==> src/rtl/debug_unit_if.sv <==
// Bundle of the host byte link, imem write port, CPU control and register-bank read port.
// The master side is the debug unit; the slave side is the host/CPU environment.
interface debug_unit_if #(
  parameter int IMEM_ADDR_W = 8
);
  logic [7:0]             i_rx_data;
  logic                   i_rx_valid;
  logic                   o_rx_ready;
  logic [7:0]             o_tx_data;
  logic                   o_tx_valid;
  logic                   i_tx_ready;
  logic                   o_imem_we;
  logic [IMEM_ADDR_W-1:0] o_imem_addr;
  logic [31:0]            o_imem_wdata;
  logic                   o_cpu_reset;
  logic                   i_halt;
  logic [4:0]             o_reg_addr;
  logic [31:0]            i_reg_data;

  modport master (
    input  i_rx_data, i_rx_valid, i_tx_ready, i_halt, i_reg_data,
    output o_rx_ready, o_tx_data, o_tx_valid, o_imem_we, o_imem_addr,
           o_imem_wdata, o_cpu_reset, o_reg_addr
  );

  modport slave (
    output i_rx_data, i_rx_valid, i_tx_ready, i_halt, i_reg_data,
    input  o_rx_ready, o_tx_data, o_tx_valid, o_imem_we, o_imem_addr,
           o_imem_wdata, o_cpu_reset, o_reg_addr
  );
endinterface

==> src/rtl/debug_unit.sv <==
// Byte-stream program loader and register dumper for the mips core: loads imem while the
// CPU is held in reset, runs it until halt, then streams all registers back MSB first.
module debug_unit #(
  parameter int IMEM_ADDR_W = 8,
  parameter int NUM_REGS    = 32
) (
  input logic         clk,
  input logic         reset,
  debug_unit_if.master bus
);

  typedef enum logic [2:0] {
    IDLE,
    LOAD_CNT,
    LOAD_BYTE,
    RUN,
    DUMP_LATCH,
    DUMP_SEND
  } state_t;

  localparam logic [7:0]             CMD_LOAD = 8'h4C;
  localparam logic [7:0]             CMD_RUN  = 8'h52;
  localparam logic [4:0]             LAST_REG = 5'(NUM_REGS - 1);
  localparam logic [IMEM_ADDR_W-1:0] ADDR_ONE = IMEM_ADDR_W'(1);

  state_t                 state;
  logic [7:0]             word_cnt;
  logic [1:0]             byte_idx;
  logic [23:0]            partial;
  logic [IMEM_ADDR_W-1:0] imem_addr;
  logic [31:0]            imem_wdata;
  logic                   imem_we;
  logic [31:0]            shift;
  logic [4:0]             reg_idx;
  logic                   cpu_reset;
  logic                   rx_ready;
  logic                   tx_valid;
  logic                   rx_fire;
  logic                   tx_fire;

  always_comb begin
    rx_ready = (state == IDLE) || (state == LOAD_CNT) || (state == LOAD_BYTE);
    tx_valid = (state == DUMP_SEND);
    rx_fire  = bus.i_rx_valid && rx_ready;
    tx_fire  = tx_valid && bus.i_tx_ready;
  end

  always_ff @(posedge clk or posedge reset) begin
    if (reset) begin
      state      <= IDLE;
      word_cnt   <= '0;
      byte_idx   <= '0;
      partial    <= '0;
      imem_addr  <= '0;
      imem_wdata <= '0;
      imem_we    <= 1'b0;
      shift      <= '0;
      reg_idx    <= '0;
      cpu_reset  <= 1'b1;
    end else begin
      // The write strobe lasts one cycle; the address advances only after it has been seen.
      imem_we <= 1'b0;
      if (imem_we) imem_addr <= imem_addr + ADDR_ONE;

      case (state)
        IDLE: begin
          if (rx_fire) begin
            if (bus.i_rx_data == CMD_LOAD) begin
              state <= LOAD_CNT;
            end else if (bus.i_rx_data == CMD_RUN) begin
              state     <= RUN;
              cpu_reset <= 1'b0;
            end
          end
        end

        LOAD_CNT: begin
          if (rx_fire) begin
            word_cnt  <= bus.i_rx_data;
            imem_addr <= '0;
            byte_idx  <= '0;
            state     <= (bus.i_rx_data == 8'd0) ? IDLE : LOAD_BYTE;
          end
        end

        LOAD_BYTE: begin
          if (rx_fire) begin
            byte_idx <= byte_idx + 2'd1;
            if (byte_idx == 2'd3) begin
              imem_wdata <= {partial, bus.i_rx_data};
              imem_we    <= 1'b1;
              word_cnt   <= word_cnt - 8'd1;
              if (word_cnt == 8'd1) state <= IDLE;
            end else begin
              partial <= {partial[15:0], bus.i_rx_data};
            end
          end
        end

        RUN: begin
          if (bus.i_halt) begin
            reg_idx <= '0;
            state   <= DUMP_LATCH;
          end
        end

        DUMP_LATCH: begin
          shift    <= bus.i_reg_data;
          byte_idx <= '0;
          state    <= DUMP_SEND;
        end

        DUMP_SEND: begin
          if (tx_fire) begin
            shift    <= {shift[23:0], 8'h00};
            byte_idx <= byte_idx + 2'd1;
            if (byte_idx == 2'd3) begin
              if (reg_idx == LAST_REG) begin
                state     <= IDLE;
                cpu_reset <= 1'b1;
              end else begin
                reg_idx <= reg_idx + 5'd1;
                state   <= DUMP_LATCH;
              end
            end
          end
        end

        default: state <= IDLE;
      endcase
    end
  end

  assign bus.o_rx_ready   = rx_ready;
  assign bus.o_tx_valid   = tx_valid;
  assign bus.o_tx_data    = shift[31:24];
  assign bus.o_imem_we    = imem_we;
  assign bus.o_imem_addr  = imem_addr;
  assign bus.o_imem_wdata = imem_wdata;
  assign bus.o_cpu_reset  = cpu_reset;
  assign bus.o_reg_addr   = reg_idx;

endmodule

==> src/flat_wrapper.sv <==
// flat-port wrapper written by rule: the top's interface ports become plain ports
module debug_unit_flat 
#(
  parameter int IMEM_ADDR_W = 8,
  parameter int NUM_REGS    = 32
)
  (clk, reset, bus_i_rx_data, bus_i_rx_valid, bus_i_tx_ready, bus_i_halt, bus_i_reg_data, bus_o_rx_ready, bus_o_tx_data, bus_o_tx_valid, bus_o_imem_we, bus_o_imem_addr, bus_o_imem_wdata, bus_o_cpu_reset, bus_o_reg_addr);
  debug_unit_if #(.IMEM_ADDR_W(IMEM_ADDR_W)) bus_i ();
  input logic clk;
  input logic reset;
  input wire logic [$bits(bus_i.i_rx_data)-1:0] bus_i_rx_data;
  input wire logic [$bits(bus_i.i_rx_valid)-1:0] bus_i_rx_valid;
  input wire logic [$bits(bus_i.i_tx_ready)-1:0] bus_i_tx_ready;
  input wire logic [$bits(bus_i.i_halt)-1:0] bus_i_halt;
  input wire logic [$bits(bus_i.i_reg_data)-1:0] bus_i_reg_data;
  output wire logic [$bits(bus_i.o_rx_ready)-1:0] bus_o_rx_ready;
  output wire logic [$bits(bus_i.o_tx_data)-1:0] bus_o_tx_data;
  output wire logic [$bits(bus_i.o_tx_valid)-1:0] bus_o_tx_valid;
  output wire logic [$bits(bus_i.o_imem_we)-1:0] bus_o_imem_we;
  output wire logic [$bits(bus_i.o_imem_addr)-1:0] bus_o_imem_addr;
  output wire logic [$bits(bus_i.o_imem_wdata)-1:0] bus_o_imem_wdata;
  output wire logic [$bits(bus_i.o_cpu_reset)-1:0] bus_o_cpu_reset;
  output wire logic [$bits(bus_i.o_reg_addr)-1:0] bus_o_reg_addr;
  assign bus_i.i_rx_data = bus_i_rx_data;
  assign bus_i.i_rx_valid = bus_i_rx_valid;
  assign bus_i.i_tx_ready = bus_i_tx_ready;
  assign bus_i.i_halt = bus_i_halt;
  assign bus_i.i_reg_data = bus_i_reg_data;
  assign bus_o_rx_ready = bus_i.o_rx_ready;
  assign bus_o_tx_data = bus_i.o_tx_data;
  assign bus_o_tx_valid = bus_i.o_tx_valid;
  assign bus_o_imem_we = bus_i.o_imem_we;
  assign bus_o_imem_addr = bus_i.o_imem_addr;
  assign bus_o_imem_wdata = bus_i.o_imem_wdata;
  assign bus_o_cpu_reset = bus_i.o_cpu_reset;
  assign bus_o_reg_addr = bus_i.o_reg_addr;
  debug_unit #(.IMEM_ADDR_W(IMEM_ADDR_W), .NUM_REGS(NUM_REGS)) u_core (.clk(clk), .reset(reset), .bus(bus_i));
endmodule
==> config.mk <==
export PLATFORM = ihp-sg13g2
export DESIGN_NAME = debug_unit_flat
export DESIGN_NICKNAME = d
export VERILOG_FILES = /design/src/rtl/debug_unit_if.sv /design/src/rtl/debug_unit.sv /design/src/flat_wrapper.sv
export SDC_FILE = /design/constraint.sdc
export NUM_CORES = 1
export LEC_CHECK = 0
export ABC_CLOCK_PERIOD_IN_PS = 6800
export CORE_MARGIN = 18
export CORE_UTILIZATION = 40
export DETAILED_ROUTE_END_ITERATION = 6
export DONT_BUFFER_PORTS = 1
export PLACE_DENSITY_LB_ADDON = 0.15
export REMOVE_ABC_BUFFERS = 1
export SYNTH_ARGS = -nofsm -noshare
export SYNTH_HDL_FRONTEND = slang
export SYNTH_SLANG_ARGS = --single-unit
==> constraint.sdc <==
create_clock -name clk -period 6.8 [get_ports clk]
set_input_delay 0 -clock clk [delete_from_list [all_inputs] [get_ports clk]]
set_output_delay 0 -clock clk [all_outputs]
set_load 0.01 [all_outputs]
==> ihp-sg13g2_excerpts/config.mk <==
# From ihp-sg13g2/config.mk (excerpt)
# A value set with ?= is a default, which the design's own settings replace.
export DONT_USE_CELLS += \
sg13g2_lgcp_1 \
sg13g2_sighold \
sg13g2_slgcp_1 \
sg13g2_dfrbp_2
export IO_PLACER_V ?= Metal2
export IO_PLACER_H ?= Metal3
export MIN_ROUTING_LAYER    ?= Metal2
export MAX_ROUTING_LAYER    ?= Metal5
==> ihp-sg13g2_excerpts/tech.lef <==
# From ihp-sg13g2/lef/sg13g2_tech.lef (excerpt)
LAYER Metal2
  TYPE ROUTING ;
  DIRECTION VERTICAL ;
  PITCH 0.48 ;
  WIDTH 0.20 ;
END Metal2
LAYER Metal3
  TYPE ROUTING ;
  DIRECTION HORIZONTAL ;
  PITCH 0.42 ;
  WIDTH 0.20 ;
END Metal3
LAYER Metal4
  TYPE ROUTING ;
  DIRECTION VERTICAL ;
  PITCH 0.48 ;
  WIDTH 0.20 ;
END Metal4
LAYER Metal5
  TYPE ROUTING ;
  DIRECTION HORIZONTAL ;
  PITCH 0.42 ;
  WIDTH 0.20 ;
END Metal5
# From ihp-sg13g2/lef/sg13g2_stdcell.lef (excerpt)
SITE CoreSite
  CLASS CORE ;
  SIZE 0.48 BY 3.78 ;
END CoreSite
==> ihp-sg13g2_excerpts/setRC.tcl <==
# From ihp-sg13g2/setRC.tcl (excerpt)
# Resistance in kohm and capacitance in pF, per um of wire. Final timing uses extracted values instead.
set_layer_rc -layer Metal2 -resistance 2.53519E-03 -capacitance 1.69121E-04
set_layer_rc -layer Metal3 -resistance 1.54329E-03 -capacitance 1.82832E-04
set_layer_rc -layer Metal4 -resistance 6.31424E-04 -capacitance 1.66454E-04
set_layer_rc -layer Metal5 -resistance 6.84051E-04 -capacitance 8.57431E-05
set_wire_rc -signal -resistance 2.07259E-03 -capacitance 1.73072E-04
set_wire_rc -clock -resistance 2.48603E-03 -capacitance 1.44812E-04
==> ihp-sg13g2_excerpts/cells.lib <==
/* Excerpt of the cell library that the flow read, with its values unchanged. It holds, for a
   selection of cell families, the type with the most instances after synthesis. It also covers part
   of the worst setup path after synthesis. Delay tables are given for some arcs of that path, cut
   to the rows and columns near its slews and loads. Of an arc's conditions, only those that set its
   delay on the path are kept. Other cells, attributes and tables are omitted. */
/* ihp-sg13g2/lib/sg13g2_stdcell_typ_1p20V_25C.lib */
library (sg13g2_stdcell_typ_1p20V_25C) {
  delay_model : table_lookup;
  capacitive_load_unit (1,pf);
  leakage_power_unit : "1pW";
  time_unit : "1ns";
  voltage_unit : "1V";
  nom_temperature : 25;
  nom_voltage : 1.2;
  operating_conditions (sg13g2_stdcell_typ_1p20V_25C) {
    process : 1;
    temperature : 25;
    voltage : 1.2;
  }
  lu_table_template (TIMING_DELAY_7x7ds1) {
    variable_1 : input_net_transition;
    variable_2 : total_output_net_capacitance;
  }
  cell (sg13g2_a21o_1) {
    area : 12.7008;
    pin (X) {
      direction : "output";
      function : "((A1*A2)+B1)";
      timing () {
        related_pin : "B1";
        timing_sense : positive_unate;
        timing_type : combinational;
        when : "(A1 * !A2)";
        cell_rise (TIMING_DELAY_7x7ds1) {
          index_1 ("0.0186, 0.0966");
          index_2 ("0.001, 0.0234");
          values ( \
            "0.0528939, 0.119182", \
            "0.0869486, 0.154797" \
          );
        }
      }
    }
    pin (A1) {
      direction : "input";
      capacitance : 0.00271758;
    }
    pin (A2) {
      direction : "input";
      capacitance : 0.00280734;
    }
    pin (B1) {
      direction : "input";
      capacitance : 0.00263163;
    }
  }
  cell (sg13g2_a21oi_1) {
    area : 9.072;
    cell_leakage_power : 114.477;
    pin (Y) {
      direction : "output";
      function : "!((A1*A2)+B1)";
    }
    pin (A1) {
      direction : "input";
      capacitance : 0.00301392;
    }
    pin (A2) {
      direction : "input";
      capacitance : 0.00304949;
    }
    pin (B1) {
      direction : "input";
      capacitance : 0.00287829;
    }
  }
  cell (sg13g2_buf_8) {
    area : 23.5872;
    pin (X) {
      direction : "output";
      function : "A";
      timing () {
        related_pin : "A";
        timing_sense : positive_unate;
        timing_type : combinational;
        cell_fall (TIMING_DELAY_7x7ds1) {
          index_1 ("0.0186, 0.0966, 0.174, 0.3294");
          index_2 ("0.001, 0.1872");
          values ( \
            "0.0630408, 0.128584", \
            "0.100198, 0.166951", \
            "0.124937, 0.193854", \
            "0.160674, 0.234479" \
          );
        }
      }
    }
    pin (A) {
      direction : "input";
      capacitance : 0.00856578;
    }
  }
  cell (sg13g2_dfrbpq_1) {
    area : 48.9888;
    cell_leakage_power : 510.516;
    pin (Q) {
      direction : "output";
      function : "IQ";
      timing () {
        related_pin : "CLK";
        timing_sense : non_unate;
        timing_type : rising_edge;
        cell_fall (TIMING_DELAY_7x7ds1) {
          index_1 ("0.0186, 0.0966");
          index_2 ("0.001, 0.0234");
          values ( \
            "0.154285, 0.209118", \
            "0.191894, 0.246853" \
          );
        }
      }
    }
    pin (CLK) {
      direction : "input";
      capacitance : 0.00276968;
    }
    pin (D) {
      direction : "input";
      capacitance : 0.00141962;
    }
    pin (RESET_B) {
      direction : "input";
      capacitance : 0.00508666;
    }
    ff (IQ,IQN) {
      clear : "RESET_B'";
      clocked_on : "CLK";
      next_state : "D";
    }
  }
  cell (sg13g2_mux2_1) {
    area : 18.144;
    cell_leakage_power : 246.339;
    pin (X) {
      direction : "output";
      function : "(!S*A0)+(S*A1)";
    }
    pin (A0) {
      direction : "input";
      capacitance : 0.00278055;
    }
    pin (A1) {
      direction : "input";
      capacitance : 0.00288461;
    }
    pin (S) {
      direction : "input";
      capacitance : 0.00505031;
    }
  }
  cell (sg13g2_nand3b_1) {
    area : 12.7008;
    pin (Y) {
      direction : "output";
      function : "!(!A_N*B*C)";
      timing () {
        related_pin : "A_N";
        timing_sense : positive_unate;
        timing_type : combinational;
        cell_fall (TIMING_DELAY_7x7ds1) {
          index_1 ("0.0186, 0.0966");
          index_2 ("0.001, 0.0234");
          values ( \
            "0.0761481, 0.214057", \
            "0.107709, 0.245637" \
          );
        }
      }
    }
    pin (A_N) {
      direction : "input";
      capacitance : 0.00222256;
    }
    pin (B) {
      direction : "input";
      capacitance : 0.00297309;
    }
    pin (C) {
      direction : "input";
      capacitance : 0.00298984;
    }
  }
  cell (sg13g2_nor2_1) {
    area : 7.2576;
    cell_leakage_power : 82.9235;
    pin (Y) {
      direction : "output";
      function : "!(A+B)";
    }
    pin (A) {
      direction : "input";
      capacitance : 0.00304068;
    }
    pin (B) {
      direction : "input";
      capacitance : 0.00291906;
    }
  }
  cell (sg13g2_o21ai_1) {
    area : 9.072;
    cell_leakage_power : 126.64;
    pin (Y) {
      direction : "output";
      function : "!((A1+A2)*B1)";
      timing () {
        related_pin : "A2";
        timing_sense : negative_unate;
        timing_type : combinational;
        cell_rise (TIMING_DELAY_7x7ds1) {
          index_1 ("0.0186, 0.0966");
          index_2 ("0.001, 0.0234");
          values ( \
            "0.0584838, 0.216364", \
            "0.0878974, 0.251992" \
          );
        }
      }
    }
    pin (A1) {
      direction : "input";
      capacitance : 0.00337155;
    }
    pin (A2) {
      direction : "input";
      capacitance : 0.0033406;
    }
    pin (B1) {
      direction : "input";
      capacitance : 0.00320963;
    }
  }
  cell (sg13g2_or2_1) {
    area : 9.072;
    pin (X) {
      direction : "output";
      function : "(A+B)";
      timing () {
        related_pin : "A";
        timing_sense : positive_unate;
        timing_type : combinational;
        cell_fall (TIMING_DELAY_7x7ds1) {
          index_1 ("0.0186, 0.0966");
          index_2 ("0.001, 0.0234");
          values ( \
            "0.0927283, 0.157376", \
            "0.122088, 0.187558" \
          );
        }
      }
    }
    pin (A) {
      direction : "input";
      capacitance : 0.00246875;
    }
    pin (B) {
      direction : "input";
      capacitance : 0.00229712;
    }
  }
}
# --- Yosys cells after proc, flatten, opt, wreduce, memory -nomap -nowiden ---
# Index checks and enable logic that the tools add are counted.
word_totals:
  ff_bits: 116
  in_bits: 45
  out_inout_bits: 57
  elab_cells: 98
op_classes:
  add_sub_neg: 4
  eq_ne: 23
  muxes: 41
  n_bitwise: 1
  n_reduce_logical: 19
op_table:
  columns: ["op", "count"]
  rows:
  - ["$pmux W32 S2", 1]
  - ["$mux W8", 6]
  - ["$mux W3", 11]
  - ["$mux W32", 1]
  - ["$mux W5", 4]
  - ["$pmux W3 S6", 1]
  - ["$eq A8 B7 Y1 const B", 2]
  - ["$pmux W8 S2", 1]
  - ["$ne A2 B1 Y1 const B", 6]
  - ["$ne A2 B2 Y1 const B", 6]
  - ["$pmux W5 S2", 1]
  - ["$mux W1", 9]
  - ["$reduce_and A9 Y1", 1]
  - ["$add A8 B1 Y8 const B", 1]
  - ["$eq A8 B1 Y1 const B", 1]
  - ["$logic_not A8 Y1", 1]
  - ["$mux W2", 4]
  - ["$pmux W2 S4", 1]
  - ["$reduce_and A4 Y1", 2]
  - ["$reduce_bool A2 Y1", 4]
  - ["$sub A8 B1 Y8 const B", 1]
  - ["$reduce_and A7 Y1", 1]
  - ["$eq A3 B2 Y1 const B", 2]
  - ["$eq A3 B3 Y1 const B", 2]
  - ["other kinds (15)", 18]

# --- Logic depth before layout (Yosys ltp) ---
depth:
  depth_word: 6
  ltp_mapped: 8
  depth_no_buf: 5

# --- Least setup slack after synthesis ---
# No wires, ideal clock.
synth_path:
  path_type: "register to register"
  startpoint: "reg u_core.state[1]"
  endpoint: "reg u_core.reg_idx[4] (netlist: u_core.bus.o_reg_addr[4])"
  setup_time_ns: 0.117
  arrival_time_ns: 0.951
  required_ns: 6.683
  path_slack_ns: 5.732
  path_stages_with_launch: 9
  path_buffers: 3
  synth_period_minus_slack_ns: 1.068
  path_cell_list: "dfrbpq_1 buf_8 nand3b_1 buf_8 or2_1 buf_2 or2_1 o21ai_1 a21o_1"
synth_via:
  elab_chain_cells: 4
  elab_cells_between_ends: 10
  cone_classes: "6 x eq/ne; 1 x mux; 3 x reduce/logical"
synth_lines:
  columns: ["item", "line_no", "rtl"]
  rows:
  - ["start, declared", "debug_unit.sv:26", "state_t state;"]
  - ["start signal, assigned", "debug_unit.sv:82", "state <= (bus.i_rx_data == 8'd0) ? IDLE : LOAD_BYTE;"]
  - ["$eq A3 B3 Y1", "debug_unit.sv:43, debug_unit.sv:65", null]
  - ["$logic_and A1 B1 Y1", "debug_unit.sv:45", "tx_fire = tx_valid && bus.i_tx_ready;"]
  - ["$ne A2 B1 Y1 (no source line)", null, null]
  - ["$reduce_and A5 Y1 (no source line)", null, null]
  - ["end signal, assigned", "debug_unit.sv:122", "reg_idx <= reg_idx + 5'd1;"]
  - ["end, declared", "debug_unit.sv:34", "logic [4:0] reg_idx;"]
# Several ways; a longest one is shown, not always the timed one.
# A chain may end at the register's enable or synchronous reset.

# --- Final worst setup path ---
layout_path:
  startpoint: "reg u_core.state[0]"
  endpoint: "reg u_core.cpu_reset (netlist: u_core.bus.o_cpu_reset)"
layout_via:
  elab_chain_cells: 6
  elab_cells_between_ends: 17
  cone_classes: "9 x eq/ne; 1 x mux; 7 x reduce/logical"
layout_lines:
  columns: ["item", "line_no", "rtl"]
  rows:
  - ["$eq A3 B1 Y1 / $logic_not A3 Y1 (equally long branches)", "debug_unit.sv:42, debug_unit.sv:65", null]
  - ["$logic_or A1 B1 Y1 (2 in a row)", "debug_unit.sv:42", "rx_ready = (state == IDLE) || (state == LOAD_CNT) || (state == LOAD_BYTE);"]
  - ["$logic_and A1 B1 Y1", "debug_unit.sv:44", "rx_fire = bus.i_rx_valid && rx_ready;"]
  - ["$ne A2 B1 Y1 (no source line)", null, null]
  - ["$reduce_and A7 Y1 (no source line)", null, null]
  - ["end signal, assigned", "debug_unit.sv:59", "cpu_reset <= 1'b1;"]
  - ["end signal, assigned", "debug_unit.sv:72", "cpu_reset <= 1'b0;"]
  - ["end signal, assigned", "debug_unit.sv:120", "cpu_reset <= 1'b1;"]
  - ["end, declared", "debug_unit.sv:35", "logic cpu_reset;"]
# Several ways; a longest one is shown, not always the timed one.

# --- Use of the excerpt's cells after synthesis ---
synth_cell_usage:
  columns: ["lib_cell", "count", "area_um2"]
  rows:
  - ["dfrbpq_1", 116, 5682.7]
  - ["mux2_1", 90, 1633.0]
  - ["nor2_1", 33, 239.5]
  - ["o21ai_1", 27, 244.9]
  - ["a21oi_1", 24, 217.7]
  - ["a21o_1", 10, 127.0]
  - ["buf_8", 8, 188.7]
  - ["nand3b_1", 4, 50.8]
  - ["or2_1", 4, 36.3]
  - ["other types (25)", 153, 1411.1]
  - ["total", 469, 9831.7]

# --- Slew, load and delay along the worst setup path after synthesis ---
# No wires, ideal clock.
synth_launch:
  path_type: "register to register"
  launch_clk_at_ns: 0.0000
synth_path_arcs:
  columns: ["lib_cell", "arc", "edges", "input_slew_ns", "load_pF", "cell_delay_ns", "t_out_ns"]
  rows:
  - ["dfrbpq_1", "CLK to Q", "rise to fall", 0.0000, 0.0111, 0.1699, 0.1699]
  - ["buf_8", "A to X", "fall to fall", 0.0433, 0.0290, 0.0848, 0.2547]
  - ["nand3b_1", "A_N to Y", "fall to fall", 0.0272, 0.0084, 0.1253, 0.3800]
  - ["buf_8", "A to X", "fall to fall", 0.0987, 0.0544, 0.1200, 0.5000]
  - ["or2_1", "A to X", "fall to fall", 0.0380, 0.0026, 0.1046, 0.6046]
  - ["buf_2", "A to X", "fall to fall", 0.0291, 0.0179, 0.0886, 0.6932]
  - ["or2_1", "A to X", "fall to fall", 0.0404, 0.0032, 0.1072, 0.8004]
  - ["o21ai_1", "A2 to Y", "fall to rise", 0.0291, 0.0027, 0.0745, 0.8749]
  - ["a21o_1", "B1 to X", "rise to rise", 0.0683, 0.0014, 0.0758, 0.9507]
synth_capture:
  arrival_time_ns: 0.9507
  required_ns: 6.6826
  path_slack_ns: 5.7319

==> flow_summary.json <==
{
  "status": "complete, but fails checks",
  "netlist_area_um2": 9830,
  "antenna_found_initial": 0,
  "rsz0062_at_grt": "false",
  "diodes": 0,
  "r2r_slack_ns": 5.12,
  "required_ns": 7.04,
  "drv_fanout": 1,
  "final_common_cell": "dfrbpq_1",
  "crit_slowest_cell": "nand3b_1",
  "path_clk_slew_ns": 0.02,
  "fp.dieW_um": 193,
  "die_h_um": 193,
  "ys_ff_latch": 116,
  "dp_cells": 470,
  "placed_cell_area_um2": 9660,
  "violations": "max-fanout violations",
  "setup_viol": 0,
  "cts_num_sinks": 116,
  "grt_max_degree": 17,
  "grt_busiest_layer": "Metal2",
  "grt_usage_pct": 6.66,
  "min_path_cells": 4,
  "hold-worst-slack_ns": 0.0178,
  "place_congestion": 0.498,
  "period_needed_ns": 1.68,
  "cts_buffer_depth": 3,
  "rr_worst_depth": 5,
  "io_pins": 102,
  "arrival_ns": 1.92,
  "r2r-start": "u_core.state[0]",
  "min_path_type": "in2reg",
  "synth_top_area_share_pct": 57.8,
  "r2r_end": "u_core.bus.o_cpu_reset",
  "cts_htree_levels": 5,
  "cts_made_buffers": 49,
  "grt.overflow.total": 0,
  "critPathKind": "reg2reg",
  "synthToLayoutAreaGrowth_pct": 21.7,
  "yosys.area.top_type": "dfrbpq_1",
  "tapCellCount": 0,
  "ys_top_cells_by_area": "dfrbpq_1, mux2_1, o21ai_1",
  "use_metal4_pct": 0.0601,
  "final_cell_mix": "dfrbpq_1, mux2_1, dlygate4sd3_1",
  "grtUsagemetal3_pct": 11.3,
  "p_leak_nw": 865,
  "cpPeakStageDelay_ns": 0.44,
  "postCtsSetupRepairBufs": 0,
  "dr.pass1.iters": 4,
  "worst-path-max-fanout": 8,
  "syn_avg_cell_area_um2": 21.0,
  "syn_inst": 469,
  "peakVddDrop_mv": 3.17,
  "relSlewSlack_pct": 81.6,
  "finalHoldViolations": 0,
  "worst_setup_path_start_kind": "register",
  "p_per_area_nw_per_um2": 239,
  "final_util_pct": 49.3,
  "wl_um": 17900,
  "fmax_ghz": 0.596,
  "place_hpwl_um": 12800,
  "drcViolationCount": 0,
  "via_per_inst": 6.26,
  "final_layout_size_suffix_gt1_share_pct": 9.38,
  "drtIter0Drc": 174,
  "grt_pass1_vias": 3997,
  "hp-start": "bus_i_rx_valid",
  "hold_buffers": 45,
  "clock_tree.root_cell": "buf_8",
  "worst_pin_slew_ns": 0.462,
  "ys_seq_area_share_pct": 57.8,
  "core_um2": 24300,
  "cp_cell_sequence": "nand3b_1 > or2_1 > o21ai_1 > o21ai_1 > dlygate4sd3_1",
  "fin_cells": 576,
  "rows": 41,
  "post_cts_resized": 0,
  "min_period_over_period_pct": 24.7,
  "cts_tree": "done",
  "fin_worst_skew_ns": 0.0113,
  "fill_cells": 1336,
  "max_cap_viol_count": 0,
  "ant_nets": 0,
  "die-area_um2": 37200,
  "portBuffers": 0,
  "fin_area_um2": 12000,
  "worst_hold_path.endpoint": "u_core.state[1]",
  "setup-tns-final_ns": 0,
  "clk_latency_ns": 0.37,
  "final_nets": 611,
  "gr-usage-metal2_pct": 15.7,
  "synth_cell_type_count": 34,
  "num_vias": 3607,
  "cp-end-kind": "register",
  "start_util_pct": 40.5,
  "final_max_slew_viol_count": 0,
  "cpMostUsedCell": "o21ai_1",
  "grt_pass1_wl_um": 27600,
  "post_drt_wl_per_cell_um": 31.1,
  "yosys_warnings": 1
}
[per-stage QoR]
| step | total power [mW] | worst slack (ns) |
|---|---|---|
| floorplan | 1.76 | 4.60 |
| global placement | 1.87 | 5.22 |
| detailed placement | 1.88 | 5.16 |
| CTS | 2.87 | 5.12 |
| global route | 2.98 | 5.00 |
| finish | 2.85 | 5.12 |
[critical path: cells and delay by family (launching register included)]
kind,cells,cell delay (ns)
simple gates,2,0.72
compound gates,2,0.19
buf+inv,1,0.39
flops,1,0.27
[worst max-delay path by stage]
stage / cells after the start / to / startpoint
3_3_place_gp: 6 / u_core.shift[10] / u_core.state[0]
2_1_floorplan: 1 / u_core.bus.o_cpu_reset / reset
5_1_grt: 5 / u_core.bus.o_cpu_reset / u_core.state[0]
3_5_place_dp: 5 / u_core.bus.o_imem_wdata[28] / u_core.state[1]
4_1_cts: 5 / u_core.bus.o_cpu_reset / u_core.state[0]
6_report: 5 / u_core.bus.o_cpu_reset / u_core.state[0]
[power by group]
group	internal (mW)	total [mW]	switching, mW
Clock	0.701	0.970	0.268
Combinational	0.229	0.414	0.185
Sequential	1.31	1.47	0.156
[cells by family (layout without fill, tap and decap cells)]
family / after synthesis / count (layout) / share of synthesized area [%]
DFF: 116 / 116 / 57.8
xor gates and xnor gates: 8 / 8 / 1.18
AOI/OAI and AO/OA: 76 / 76 / 7.73
and+or+nand+nor: 118 / 118 / 10.6
buffers and inverters: 61 / 168 / 6.09
muxes: 90 / 90 / 16.6
[per-layer routing]
layer | vias to the layer above | wire [um]
Metal5 | - | 0
Metal2 | 1653 | 9400
Metal1 | 1925 | -
Metal3 | 29 | 8390
Metal4 | 0 | 101
[Yosys cell counts]
| cell type | number |
|---|---|
| inv_1 | 20 |
| and3_1 | 2 |
| nor2_2 | 1 |
| or3_1 | 1 |
| a221oi_1 | 2 |
| buf_8 | 8 |
| nor4_1 | 2 |
| dfrbpq_1 | 116 |
| nand2b_1 | 7 |
| nand2_1 | 16 |
| mux2_1 | 90 |
| nor2_1 | 33 |
| nor2b_2 | 1 |
| or2_1 | 4 |
| buf_2 | 12 |
| inv_8 | 1 |
| nand4_1 | 4 |
| nand3b_1 | 4 |
| a22oi_1 | 13 |
| or4_1 | 1 |
| inv_2 | 1 |
| nor2b_1 | 5 |
| xor2_1 | 4 |
| a21oi_1 | 24 |
| nor3_2 | 1 |
| o21ai_1 | 27 |
| buf_1 | 15 |
| xnor2_1 | 4 |
| nand3_1 | 13 |
| and2_1 | 13 |
| buf_4 | 4 |
| and4_1 | 1 |
| a21o_1 | 10 |
| nor3_1 | 9 |
[flip-flops by register name, summed over array words and instances (netlist names)]
| signal | cells |
|---|---|
| u_core.bus.o_cpu_reset | 1 |
| u_core.bus.o_imem_addr | 8 |
| u_core.bus.o_imem_wdata | 32 |
| u_core.bus.o_imem_we | 1 |
| u_core.bus.o_reg_addr | 5 |
| u_core.byte_idx | 2 |
| u_core.partial | 24 |
| u_core.shift | 32 |
| u_core.state | 3 |
| u_core.word_cnt | 8 |
[final cells by class]
cell class,instances,area [um^2],area share [%]
sequential,116,5680,47.5
multi-input combinational,292,3550,29.7
clock buffer,49,1500,12.6
timing repair buffer,85,1030,8.57
inverter,22,134,1.12
clock inverter,12,65.3,0.546
Note: power is estimated with default switching activity, not from simulation.
